[src/rtl/rs_pkg.sv]
// Shared constants for the RS latch writer: FSM state encoding, default
// timing and the width of the shared cycle timer.
package rs_pkg;

  localparam logic [2:0] ST_IDLE   = 3'd0;
  localparam logic [2:0] ST_SETUP  = 3'd1;
  localparam logic [2:0] ST_PULSE  = 3'd2;
  localparam logic [2:0] ST_SETTLE = 3'd3;
  localparam logic [2:0] ST_CHECK  = 3'd4;

  localparam int unsigned DEF_PULSE_CYCLES  = 2;
  localparam int unsigned DEF_SETTLE_CYCLES = 1;
  localparam int unsigned DEF_CNT_W         = 8;
  localparam int unsigned TIMER_W           = 4;

  // The timer holds a phase for load+1 cycles, so an N-cycle phase loads N-1.
  function automatic logic [TIMER_W-1:0] timer_load(input int unsigned cycles);
    return TIMER_W'(cycles - 1);
  endfunction

endpackage

[src/rtl/rs_cycle_timer.sv]
// Loadable down-counter with zero flag; times both the PULSE and the SETTLE
// phases of a latch write.
module rs_cycle_timer
  import rs_pkg::*;
(
  input  logic               clk_i,
  input  logic               rst_i,
  input  logic               load_i,
  input  logic [TIMER_W-1:0] load_val_i,
  output logic               zero_o
);

  logic [TIMER_W-1:0] cnt_q, cnt_d;

  always_comb begin
    cnt_d = cnt_q;
    if (load_i) begin
      cnt_d = load_val_i;
    end else if (cnt_q != '0) begin
      cnt_d = cnt_q - 1'b1;
    end
  end

  // NOTE: state registers use non-blocking assignments only, so every flop
  // samples its pre-edge inputs regardless of block evaluation order.
  always_ff @(posedge clk_i) begin
    if (rst_i) begin
      cnt_q <= '0;
    end else begin
      cnt_q <= cnt_d;
    end
  end

  assign zero_o = (cnt_q == '0);

endmodule

[src/rtl/rs_latch_writer.sv]
// Initiator for a gated RS latch cell: turns valid/ready bit writes into
// R/S/gate pulses and verifies Q/NQ. Optional macro: RS_SKIP_REDUNDANT_EN.
module rs_latch_writer
  import rs_pkg::*;
#(
  parameter int unsigned PULSE_CYCLES  = DEF_PULSE_CYCLES,
  parameter int unsigned SETTLE_CYCLES = DEF_SETTLE_CYCLES,
  parameter int unsigned CNT_W         = DEF_CNT_W
) (
  input  logic             C,
  input  logic             RST,
  input  logic             D,
  input  logic             VALID,
  output logic             READY,
  output logic             R_OUT,
  output logic             S_OUT,
  output logic             G_OUT,
  input  logic             Q_IN,
  input  logic             NQ_IN,
  output logic             DONE,
  output logic             ERR,
  output logic [CNT_W-1:0] WR_COUNT
);

  logic [2:0]         state_q, state_d;
  logic               bit_q, bit_d;
  logic               r_q, r_d;
  logic               s_q, s_d;
  logic               g_q, g_d;
  logic               err_q, err_d;
  logic [CNT_W-1:0]   cnt_q, cnt_d;
  logic               tmr_load;
  logic [TIMER_W-1:0] tmr_val;
  logic               tmr_zero;

  rs_cycle_timer u_timer (
    .clk_i      (C),
    .rst_i      (RST),
    .load_i     (tmr_load),
    .load_val_i (tmr_val),
    .zero_o     (tmr_zero)
  );

  // NOTE: every next-state signal is defaulted to its current value before the
  // case statement, so no path through this block can infer a latch.
  always_comb begin
    state_d  = state_q;
    bit_d    = bit_q;
    r_d      = r_q;
    s_d      = s_q;
    g_d      = g_q;
    err_d    = err_q;
    cnt_d    = cnt_q;
    tmr_load = 1'b0;
    tmr_val  = '0;

    case (state_q)
      ST_IDLE: begin
        if (VALID) begin
          bit_d = D;
`ifdef RS_SKIP_REDUNDANT_EN
          if ((Q_IN == D) && (Q_IN != NQ_IN)) begin
            state_d = ST_CHECK;
          end else begin
            state_d = ST_SETUP;
            s_d     = D;
            r_d     = ~D;
          end
`else
          state_d = ST_SETUP;
          s_d     = D;
          r_d     = ~D;
`endif
        end
      end
      ST_SETUP: begin
        state_d  = ST_PULSE;
        g_d      = 1'b1;
        tmr_load = 1'b1;
        tmr_val  = timer_load(PULSE_CYCLES);
      end
      ST_PULSE: begin
        // Gate and both commands drop together so R/S never change under an open gate.
        if (tmr_zero) begin
          state_d  = ST_SETTLE;
          g_d      = 1'b0;
          r_d      = 1'b0;
          s_d      = 1'b0;
          tmr_load = 1'b1;
          tmr_val  = timer_load(SETTLE_CYCLES);
        end
      end
      ST_SETTLE: begin
        if (tmr_zero) begin
          state_d = ST_CHECK;
        end
      end
      ST_CHECK: begin
        if ((Q_IN != bit_q) || (Q_IN == NQ_IN)) begin
          err_d = 1'b1;
        end
        cnt_d   = cnt_q + 1'b1;
        state_d = ST_IDLE;
      end
      default: begin
        state_d = ST_IDLE;
        r_d     = 1'b0;
        s_d     = 1'b0;
        g_d     = 1'b0;
      end
    endcase
  end

  always_ff @(posedge C) begin
    if (RST) begin
      state_q <= ST_IDLE;
      bit_q   <= 1'b0;
      r_q     <= 1'b0;
      s_q     <= 1'b0;
      g_q     <= 1'b0;
      err_q   <= 1'b0;
      cnt_q   <= '0;
    end else begin
      state_q <= state_d;
      bit_q   <= bit_d;
      r_q     <= r_d;
      s_q     <= s_d;
      g_q     <= g_d;
      err_q   <= err_d;
      cnt_q   <= cnt_d;
    end
  end

  assign READY    = (state_q == ST_IDLE);
  assign DONE     = (state_q == ST_CHECK);
  assign R_OUT    = r_q;
  assign S_OUT    = s_q;
  assign G_OUT    = g_q;
  assign ERR      = err_q;
  assign WR_COUNT = cnt_q;

endmodule

[config.mk]
export PLATFORM = ihp-sg13g2
export DESIGN_NAME = rs_latch_writer
export DESIGN_NICKNAME = d
export VERILOG_FILES = /design/src/rtl/rs_pkg.sv /design/src/rtl/rs_cycle_timer.sv /design/src/rtl/rs_latch_writer.sv
export SDC_FILE = /design/constraint.sdc
export NUM_CORES = 1
export LEC_CHECK = 0
export BUFFER_PORTS_ARGS = -buffer_cell sg13g2_buf_4
export CAP_MARGIN = 25
export CORE_ASPECT_RATIO = 1.25
export CORE_MARGIN = 20
export CORE_UTILIZATION = 30
export CTS_BUF_LIST = sg13g2_buf_4
export CTS_CLUSTER_DIAMETER = 150
export DETAILED_ROUTE_END_ITERATION = 10
export PLACE_DENSITY = 0.49
export SYNTH_ARGS = -nofsm -noshare
export SYNTH_HDL_FRONTEND = slang
export SYNTH_HIERARCHICAL = 1
export SYNTH_SLANG_ARGS = --single-unit
[constraint.sdc]
create_clock -name C -period 1.45 [get_ports C]
set_input_delay 0.145 -clock C [delete_from_list [all_inputs] [get_ports C]]
set_output_delay 0.145 -clock C [all_outputs]
set_load 0.005 [all_outputs]
* Word-level counts from Yosys, hierarchy flattened
Cells that the tools add are included.
** Operators by class
- Reductions and logical operators :: 12
- $add $sub $neg :: 2
- Eq/ne operators :: 9
- Multiplexer cells :: 15
- $lt $le $gt $ge :: 0
- Multiply operators :: 0
- Div/mod/pow operators :: 0
- Bitwise gates (word level) :: 3
- Shifts and indexed selects :: 0
** Operators by type and width (number)
- 3-bit case mux with 4 select lines :: 1
- 3-bit two-way mux :: 3
- 1-bit case mux with 3 select lines :: 3
- 8-bit by 1-bit adder with 8-bit output (second input constant) :: 1
- 4-bit two-way mux :: 2
- 3-bit by 2-bit == test with 1-bit output (second input constant) :: 2
- 2-bit inequality test (second input constant) :: 3
- 2-bit AND reduction :: 3
- 3-bit AND reduction :: 2
- 3-bit OR reduction :: 2
- 1-bit two-way mux :: 5
- 4-bit zero test :: 1
- 4-bit nonzero test :: 1
- 4-bit by 1-bit subtractor with 4-bit output (second input constant) :: 1
- 3-bit by 1-bit == test with 1-bit output (second input constant) :: 1
- 3-bit == test (second input constant) :: 1
- 3-bit zero test :: 1
- 1-bit NOT :: 3
- 1-bit case mux with 2 select lines :: 1
- 2-bit nonzero test :: 1
- 1-bit == test :: 1
- 1-bit logical OR :: 1
- 1-bit inequality test :: 1
** Storage, ports and cells
- Word-level logic and storage cells :: 49
- Input port bits :: 6
- Register bits after elaboration :: 20
- Output and inout bits :: 14
- Memories :: 0
- Memory bits (read-only) :: 0
- Memory bits (writable) :: 0
- Latch bits :: 0

* Logic depth before layout (Yosys ltp)
Gate-level depths: netlist of the first run.
- Depth in word-level cells :: 4
- Mapped depth :: 7

* Hierarchy
The synthesis of the first run kept the hierarchy.
** By module, submodules not included
- rs_latch_writer :: cells an instance 92, area each 1578.5 sq um, sequential area each 783.8 sq um, instances 1
- rs_cycle_timer :: cells an instance 25, area each 413.6 sq um, sequential area each 196.0 sq um, instances 1

* Least setup slack after synthesis of the first run
No wires, ideal clock.
- Path kind :: register -> register
- From :: register u_timer.cnt_q[1]
- To :: register u_timer.cnt_q[2]
- Clock period less this slack :: 1.047 ns
- Data required time :: 1.327 ns
- Library setup time :: 0.123 ns
- Stages on the path, launching flop included :: 8
- Slack :: 0.403 ns
- Buffers on the path :: 0
- Arrival :: 0.924 ns
- Cells stage by stage :: dfrbpq_1 > nor4_2 > nand2_1 > o21ai_1 > and2_1 > inv_1 > o21ai_1 > a21oi_1
** Between the ends
- Cells in the longest elaborated chain, start to end :: 4
- Elaborated cells between the ends (all ways) :: 8
** RTL lines
- start, declared :: RTL line rs_cycle_timer.sv:13 : logic [TIMER_W-1:0] cnt_q, cnt_d;
- start signal, assigned :: RTL line rs_cycle_timer.sv:30 : cnt_q <= cnt_d;
- 4-bit zero test * :: RTL line rs_cycle_timer.sv:34 : assign zero_o = (cnt_q == '0);
- net tmr_zero :: RTL line rs_latch_writer.sv:34 : logic tmr_zero;
- 1-bit two-way mux * :: RTL line rs_latch_writer.sv:84 : if (tmr_zero) begin
- 1-bit case mux with 2 select lines * :: RTL line rs_latch_writer.sv:57 : case (state_q)
- net tmr_load :: RTL line rs_latch_writer.sv:32 : logic tmr_load;
- 4-bit two-way mux or 2-bit nonzero test (tied branches)
Mark *: on every way through the listed nets, which the timed path passes. The rest lies on a longest branch. The select of a mux whose other input is x is not followed.
A chain may end at the register's enable or synchronous reset.

* Worst setup path after layout of the first run
Ends and elaborated chain as after synthesis.

==> impl_results.md, run 1 <==
* Core outline area at 0.00630 mm^2
* Required arrival time at the worst endpoint at 1.52 ns
* Clock tree from TritonCTS: built
* Htree depth at 2
* Post-synthesis area per instance at 17.0 um^2
* Overall overflow remaining after global route at 0
* Top cell type by total area after synthesis: dfrbpq_1
* Global-route wire length before repair at 5.33 mm
* Clock Sink Count at 20
* Antenna violations before repair at 0
* Instance count of the mapped netlist at 117
* Total of buffers placed on input and output ports at 19
* Final std cells w/o fill at 162
* Ports at 20
* Max-slew violation count at 0
* Placed Instances at 157
* Endpoint arrival time on the critical path at 1.28 ns
* Diode count at 0
* Maxcap violations at 0
* Max-fanout violation count at 0
* Die Outline Area at 0.0148 mm^2
* Outcome: completed
* Number of iterations in the first detailed-routing pass at 2
* Post-detailed-routing wire length at 3.28 mm
* Worst setup slack after layout at 0.237 ns
* Worst Hold Class: in -> reg
* Sequential element share of the synthesized area at 49.2%
* Portion of synthesized cell area occupied by the leading cell type at 49.2%
* Leakage component of the power at 250 nW
* VDD IR max at 0.00241 V
* Total negative slack at 0 ns
* WS Path Type: reg -> reg
* Final count of negative-setup-slack endpoints at 0
* Number of fill cells in the layout at 419
* Number of tap cells added at floorplan at 0
* Main synth FF type: dfrbpq_1
* Clk buf depth at 2
* Slew at the pin closest to its max-slew limit at 0.268 ns
* Synth unique cells at 31
* Worst-path maximum fanout at 7
* Relative max-transition margin at 89.3%
* RSZ-0062 raised after global routing: false
* Number of resized instances in the post-cts repair step at 0
* Yosys warnings at 4
* 1st-iter DRT viols at 28
* Number of nets in the finished design at 170
* Leading cell types by count after synthesis: dfrbpq_1 (20), nor2_1 (15), xor2_1 (8)
* Largest net degree at the start of global routing at 9
* Clk slew on worst S/H paths at 0.04 ns
* Layout overhead on the synthesized area at 21.6%
* Tcrit/Tclk final at 83.7%
* Die Span Y at 131 um
* Flops & latches, synth at 20
* DRC at 0
* Wire per inst at 20.3 um
* Area of the multi-input gates at 858 um^2
* Most common cell in the netlist: dfrbpq_1
* Number of CTS-inserted buffers at 5
* Aggregate global-route resource usage at 3.35%
* Num rows at 23
* Vias in the first global route at 882
* Initial Utilization at 31.6%
* Largest cells by area after synthesis: dfrbpq_1 (49%), xor2_1 (5.8%), nor2_1 (5.5%), nand4_1 (3.3%), a21oi_1 (3.2%)
* Sort of element at the start of the critical path: register
* Master cell of the clock root buffer: buf_4
* Worst setup skew after layout at 0.00416 ns
* Number of buffers added to fix hold violations after cts at 0
* Setup bufs post-CTS at 0
* Register Area at 980 um^2
* Ratio of cells with drive above 1 in the final layout at 17.9%
* Setup crit end kind: register
* Post-DR vias/cell at 5.08
* Die Span X at 113 um
* Endpoints failing hold at 0
* Power density cells at 588 mW/mm^2
* Cell Area, Synth at 0.00199 mm^2
* Minimum period implied by the final worst setup slack at 1.21 ns
* Via count at 823
* Worst Setup Slack post-DPL at 0.255 ns
* Highest attainable clock frequency at 0.824 GHz
* Clock latency of the later-clocked register in the worst-skew pair at 0.19 ns
* Post-detail-place hpwl at 2.67 mm
* Final ANT Viol Nets at 0
* Global placement routability congestion at 0.477
path summary, 6_finish.rpt:
kind	depth (start not counted)	slack (ns)	to	from
worst max-delay path	7	0.24	u_timer/cnt_q[2]$_SDFFE_PP0P_	u_timer/cnt_q[1]$_SDFFE_PP0P_
worst max register to register	7	0.24	u_timer/cnt_q[2]$_SDFFE_PP0P_	u_timer/cnt_q[1]$_SDFFE_PP0P_
worst min-delay path	2	0.11	state_q[1]$_SDFFE_PP0P_	RST
worst min register to register	2	0.29	ERR$_SDFFE_PP0P_	ERR$_SDFFE_PP0P_
routing by layer:
layer	vias to the layer above	global-route usage [%]	wire length, um
Metal1	476	-	-
Metal3	4	4.65	1160
Metal5	-	0	0
Metal2	343	9.27	2120
Metal4	0	0	7
flip-flops by register name, summed over array words and instances, names as in the netlist:
register       flops
WR_COUNT           8
u_timer/cnt_q      4
state_q            3
ERR                1
G_OUT              1
R_OUT              1
S_OUT              1
bit_q              1
area by class of cell:
| class | count | area share [%] |
|---|---|---|
| multi-input combinational | 84 | 35.4 |
| inverter | 6 | 1.35 |
| timing repair buffer | 24 | 12.9 |
| sequential | 20 | 40.4 |
| tie | 23 | 6.89 |
| clock buffer | 5 | 3.00 |
critical path, stage by stage, from the launching register on:
cell and delay [ns]:
dfrbpq_1 0.21, nor4_2 0.28, nand2_1 0.13, o21ai_1 0.10, and2_1 0.17, inv_1 0.07, o21ai_1 0.09, a21oi_1 0.05
power breakdown:
| part | switching (mW) | total (mW) | internal (mW) |
|---|---|---|---|
| logic | 0.145 | 0.299 | 0.154 |
| clock network | 0.123 | 0.250 | 0.127 |
| registers | 0.0424 | 0.875 | 0.832 |
| total | 0.311 | 1.42 | 1.11 |
cells in the final DEF, fill, tap and decap left out:
master and n:
nor2_1 15, o21ai_1 6, xnor2_1 1, a21oi_1 7
buf_4 24, buf_1 5, nand4_1 6, nand2_1 6
and4_1 1, nand2b_1 5, nor2_2 1, xor2_1 8
a22oi_1 2, and2_1 5, tielo 3, and3_1 2
mux2_2 1, nor4_1 1, a21oi_2 1, nor4_2 1
a21o_1 1, nor2b_1 5, mux2_1 1, nor3_1 1
inv_1 6, nand3_1 4, dfrbpq_1 20, or3_2 1
or3_1 2, tiehi 20
cell families (layout without fill, tap and decap cells):
logic type      Yosys count  after routing  synth area share, %
buf+inv                  10             35                 6.65
mux                       2              2                 1.91
other cells               3             23                 1.09
simple gates             56             56                 26.2
compound gates           17             17                 8.38
flops                    20             20                 49.2
xor+xnor                  9              9                 6.56
through the flow:
step | hold WS, ns | cell area [um^2] | util [%] | power [mW]
after floorplan | 0.195 | 2140 | - | 1.13
after global placement | 0.279 | 2350 | 37.3 | 1.18
after detailed placement | 0.285 | 2350 | 37.3 | 1.19
after CTS | 0.106 | 2420 | 38.4 | 1.44
after global routing | 0.106 | 2420 | 38.4 | 1.50
final | 0.109 | 2420 | 38.4 | 1.42
(Power assumes the default switching activity.)
==> run 2, diff against run 1 <==
- ABC_AREA: unset -> 1
- PLACE_DENSITY: 0.49 -> 0.51
- clock period: 1.45 -> 1 ns (I/O delays scaled with it)
==> run 2 against run 1 <==
The run now ends with setup timing unresolved. Wire length up 3.3%. Worst setup slack worse by 0.24 ns. Core utilization up 6.5 points. Cell area up 6.6%. Fmax up 21%. Global-route usage up 0.33 points. Non-clock buffer count up 24. Area after synthesis down 9.0%. Critical path type unchanged. Critical endpoint is now u_timer/cnt_q[3]$_SDFFE_PP0P_. Largest cell class unchanged. Highest routed layer unchanged.
==> impl_results.md, run 2 <==
* Outcome: finished, violations left
* Violations in the final reports: setup timing
* Sort of element at the start of the critical path: register
* Via count at 929
* Synth unique cells at 22
* Portion of synthesized cell area occupied by the leading cell type at 54.1%
* WS Path Type: reg -> reg
* RSZ-0062 raised after global routing: true
* Commonest cells after routing, fill and taps aside: buf_1 (27), buf_4 (24), tiehi (20), inv_1 (17), nand2_1 (14)
* Number of tap cells added at floorplan at 0
* Number of nets in the finished design at 202
* Die Outline Area at 0.0139 mm^2
* Yosys warnings at 4
* Number of iterations in the first detailed-routing pass at 4
* Highest attainable clock frequency at 0.993 GHz
* Setup crit end kind: register
* Flip-flop count of the largest register, all copies and words added at 8
* Instance count of the mapped netlist at 122
* Clk buf depth at 2
* Largest net degree at the start of global routing at 9
* Endpoint arrival time on the critical path at 1.08 ns
* Post-layout utilization of the core at 44.9%
* Power Total at 2.50 mW
* Die Span Y at 127 um
* Core outline area at 0.00575 mm^2
* Post-synthesis area per instance at 14.9 um^2
* Ports at 20
* Sequential element share of the synthesized area at 54.1%
* Clock Sink Count at 20
* Max-slew violation count at 0
* Max-fanout violation count at 0
* Num rows at 22
* Worst hold path depth at 2
* Antenna violations before repair at 0
* Minimum period implied by the final worst setup slack at 1.01 ns
* Clk slew on worst S/H paths at 0.04 ns
* Top cell type by total area after synthesis: dfrbpq_1
* Post-detail-place hpwl at 2.67 mm
* Maxcap violations at 0
* Relative max-transition margin at 92.3%
* Wire per inst at 17.2 um
* Initial Utilization at 31.5%
* Worst-path maximum fanout at 4
* Clock tree from TritonCTS: built
* DRC at 0
* Most common cell in the netlist: dfrbpq_1
* Endpoints failing hold at 0
* Largest cells by area after synthesis: dfrbpq_1 (54%), a21oi_1 (7.0%), nor2_1 (6.8%), nand2_1 (6.4%), inv_1 (5.1%)
* Diode count at 0
* Vias in the first global route at 947
* Worst setup slack after layout at -0.00664 ns
* Register-to-register path setup slack at -0.007 ns
* Final count of negative-setup-slack endpoints at 1
* Master cell of the clock root buffer: buf_4
* Power density cells at 970 mW/mm^2
* Depth of the most critical reg-to-reg path at 11
* Flops & latches, synth at 20
* Commonest non-fill, non-tap cell in the layout: buf_1
* Final ANT Viol Nets at 0
* Number of buffers added to fix hold violations after cts at 0
* Ratio of cells with drive above 1 in the final layout at 25.4%
* Worst Hold Class: in -> reg
* 1st-iter DRT viols at 29
* Total negative slack at -0.00664 ns
* Leakage component of the power at 206 nW
* Tcrit/Tclk final at 101%
* Clock latency of the later-clocked register in the worst-skew pair at 0.19 ns
* Htree depth at 2
* Cell Area, Synth at 0.00181 mm^2
* Global placement routability congestion at 0.490
* Leading cell types by count after synthesis: dfrbpq_1 (20), inv_1 (17), nor2_1 (17)
* Post-DR vias/cell at 4.72
* Post-detailed-routing wire length at 3.39 mm
* Total of buffers placed on input and output ports at 19
* Slew at the pin closest to its max-slew limit at 0.192 ns
* Number of CTS-inserted buffers at 5
* Worst setup skew after layout at 0.00599 ns
* Aggregate global-route resource usage at 3.68%
* Required arrival time at the worst endpoint at 1.08 ns
* VDD IR max at 0.00543 V
* Overall overflow remaining after global route at 0
* Die Span X at 110 um
* Global-route wire length before repair at 5.48 mm
* Layout overhead on the synthesized area at 42.4%
* Main synth FF type: dfrbpq_1
[run 2: changes by cell type after synthesis, moves of 3 or more]
cell | before | now
nor2b_1 | 5 | 0
a21oi_1 | 7 | 14
xor2_1 | 8 | 0
nand2b_1 | 5 | 2
inv_1 | 6 | 17
and2_1 | 5 | 2
nand2_1 | 6 | 16
nor3_1 | 1 | 10
nand4_1 | 6 | 2
[run 2: timing repair]
item | CTS | global route
setup buffers | 5 | 7
endpoints found under the setup margin | 4 | 13
gates resized for setup | 4 | 7
gates cloned | 0 | 0
pin swaps | 4 | 4
[run 2: worst paths after layout]
path | start | to
max | u_timer/cnt_q[0]$_SDFFE_PP0P_ | u_timer/cnt_q[3]$_SDFFE_PP0P_
min | RST | u_timer/cnt_q[3]$_SDFFE_PP0P_
max reg2reg | u_timer/cnt_q[0]$_SDFFE_PP0P_ | u_timer/cnt_q[3]$_SDFFE_PP0P_
min reg2reg | ERR$_SDFFE_PP0P_ | ERR$_SDFFE_PP0P_
[run 2: power by group]
| part | switching [mW] | internal [mW] |
|---|---|---|
| Combinational | 0.413 | 0.370 |
| Sequential | 0.0584 | 1.28 |
| Clock | 0.194 | 0.193 |
| Total | 0.665 | 1.84 |
[run 2: metal layers]
layer   GRT usage, %  wire (um)
Metal5             0          0
Metal3          5.15       1290
Metal2          10.3       2060
Metal4             0         36
[run 2: cell type report]
type                    count  area [um^2]
clock inverters             3         16.3
multi-input cells          81          746
tie cells                  23          167
fillers                   374         3170
repair buffers             48          490
flip-flops and latches     20          992
inverters                  17         98.0
clock buffers               5         72.6
[run 2: critical path, stage by stage, from the launching register on]
cell,delay (ns)
dfrbpq_2,0.19
nor2_2,0.07
nand2_2,0.07
nor2_2,0.06
nor3_2,0.04
a21oi_2,0.08
inv_2,0.04
nor2_2,0.09
buf_1,0.11
nor2_2,0.03
a22oi_1,0.08
nor2_1,0.04
[run 2: cells by family (layout without fill, tap and decap cells)]
kind of cell    Yosys count  after routing  share of synthesized area, %
simple gates             60             60                          28.3
buf+inv                  18             73                          5.51
other cells               3             23                          1.20
compound gates           20             20                          10.1
flops                    20             20                          54.1
xor+xnor                  1              1                         0.801
[run 2: metrics by stage]
step           worst slack (ns)  instances  instance area (um^2)  hold slack (ns)
2_1_floorplan           -0.0274        142                  1990            0.156
3_3_place_gp            -0.0601        177                  2380            0.246
3_5_place_dp            -0.0382        177                  2380            0.248
4_1_cts                 0.00934        190                  2510           0.0470
5_1_grt                 -0.0816        197                  2580           0.0453
6_report               -0.00664        197                  2580           0.0506
==> run 3, diff against run 2 <==
- clock period: 1 -> 0.9 ns (I/O delays scaled with it)
==> run 3 against run 2 <==
The flow still finishes with violations (setup timing). Wire length is 7.8% higher. Flip-flop and latch count is the same. Critical path depth unchanged. Sequential share of layout area shrank 3.7 points. Count of clock-buffer cells in the layout unchanged. Clock skew down 0.0025 ns. Worst setup slack got worse by 0.084 ns. Global-route usage is 0.13 points higher. Highest routed layer unchanged.
==> impl_results.md, run 3 (synthesis results as in run 2) <==
* Outcome: finished, violations left
* Violations in the final reports: setup timing
* Vias in the first global route at 995
* Clock tree from TritonCTS: built
* Worst setup slack after layout at -0.0903 ns
* Diode count at 0
* Required arrival time at the worst endpoint at 0.96 ns
* Leakage component of the power at 194 nW
* Power density cells at 1070 mW/mm^2
* Master cell of the clock root buffer: buf_4
* Highest attainable clock frequency at 1.01 GHz
* Largest net degree at the start of global routing at 9
* Global-route wire length before repair at 5.77 mm
* Num rows at 22
* WS Path Type: reg -> reg
* Core outline area at 0.00575 mm^2
* Cell mode on critical path: nor2_2
* Final ANT Viol Nets at 0
* Total negative slack at -0.667 ns
* Number of tap cells added at floorplan at 0
* Initial Utilization at 31.5%
* Commonest cells after routing, fill and taps aside: buf_1 (47), buf_4 (24), tiehi (20), dfrbpq_1 (15), inv_1 (15)
* Number of iterations in the first detailed-routing pass at 4
* Via count at 1,004
* Number of buffers and inverters on the critical path at 2
* Htree depth at 2
* Clk slew on worst S/H paths at 0.04 ns
* Maxcap violations at 0
* Die Outline Area at 0.0139 mm^2
* Total of buffers placed on input and output ports at 19
* Post-DR vias/cell at 4.56
* Setup crit end kind: register
* Antenna violations before repair at 0
* Overall overflow remaining after global route at 0
* Flip-flop count of the largest register, all copies and words added at 8
* Routed length on Metal2 at 2.30 mm
* Wire per inst at 16.6 um
* Relative max-transition margin at 91.6%
* Slew at the pin closest to its max-slew limit at 0.211 ns
* Final count of negative-setup-slack endpoints at 10
* 1st-iter DRT viols at 51
* Worst Hold Class: in -> reg
* Die Span X at 110 um
* Post-detail-place hpwl at 2.82 mm
* Number of CTS-inserted buffers at 5
* Aggregate global-route resource usage at 3.81%
* Endpoints failing hold at 0
* Number of nets in the finished design at 225
* Sort of element at the start of the critical path: register
* Tcrit/Tclk final at 110%
* Ports at 20
* Layout overhead on the synthesized area at 57.3%
* DRC at 0
* Routed wire length on Metal4 at 136 um
* Number of buffers added to fix hold violations after cts at 0
* Worst-path maximum fanout at 4
* Amount of wire on Metal3 after detailed routing at 1.22 mm
* Commonest non-fill, non-tap cell in the layout: buf_1
* Max-fanout violation count at 0
* Post-detailed-routing wire length at 3.65 mm
* Worst setup skew after layout at 0.00352 ns
* Worst Setup Slack post-DPL at -0.151 ns
* Clk buf depth at 2
* Largest stage delay, worst path at 0.19 ns
* Minimum period implied by the final worst setup slack at 0.990 ns
* Endpoint arrival time on the critical path at 1.06 ns
* VDD IR max at 0.00993 V
* Ratio of cells with drive above 1 in the final layout at 30.0%
* Critical Path, Cell by Cell: nor2_2, nand2_2, nor2_2, nor3_2, a21oi_2, inv_2, nor2_2, inv_2, nand4_1, nand2_1, a21oi_1
* RSZ-0062 raised after global routing: true
* Clock Sink Count at 20
* Clock latency of the later-clocked register in the worst-skew pair at 0.19 ns
* Die Span Y at 127 um
* Global placement routability congestion at 0.483
* Slowest cell on the critical path: dfrbpq_2
* Max-slew violation count at 0
* Crit-path leading delay family: simple AND/OR/NAND/NOR gates
run 3: changes by cell type in the layout (fill, tap and decap cells not counted), sizes merged:
cell,previous run,this run
buf,53,76
run 3: final cells by class:
class / count / area, um^2
sequential: 20 / 989
timing repair buffer: 71 / 677
multi-input combinational: 81 / 816
tie: 23 / 167
clock buffer: 5 / 72.6
inverter: 17 / 112
clock inverter: 3 / 16.3
fill: 357 / 2900
run 3: metal layers:
metal	vias to the layer above	global-route usage (%)	share of wire [%]
Metal1	581	-	-
Metal2	402	11.1	63
Metal3	21	5.02	33
Metal4	0	0	3.7
Metal5	-	0	0
run 3: final timing paths:
path | depth (start not counted) | startpoint | end | slack (ns)
setup / recovery | 11 | u_timer/cnt_q[1]$_SDFFE_PP0P_ | u_timer/cnt_q[1]$_SDFFE_PP0P_ | -0.09
hold / removal | 2 | RST | u_timer/cnt_q[3]$_SDFFE_PP0P_ | 0.04
setup reg to reg | 11 | u_timer/cnt_q[1]$_SDFFE_PP0P_ | u_timer/cnt_q[1]$_SDFFE_PP0P_ | -0.09
hold reg to reg | 2 | S_OUT$_SDFFE_PP0P_ | S_OUT$_SDFFE_PP0P_ | 0.31
run 3: timing repair:
item,in CTS,in global routing
gates resized for setup,11,18
setup buffers,17,5
pin swaps,6,10
setup endpoints to repair,14,15
run 3: power by group:
part / switching [mW] / internal, mW
registers: 0.0673 / 1.42
clock network: 0.223 / 0.215
logic: 0.552 / 0.561
total: 0.843 / 2.19
run 3: metrics by stage:
step	instances	instance area, um^2	utilization (%)	total power [mW]	hold slack [ns]
6_report	220	2850	49.6	3.04	0.0443
5_1_grt	220	2850	49.6	3.22	0.0374
4_1_cts	217	2740	47.7	2.98	0.0408
3_5_place_dp	193	2490	43.4	2.35	0.243
3_3_place_gp	193	2490	43.4	2.34	0.244
2_1_floorplan	142	1990	-	1.94	0.146
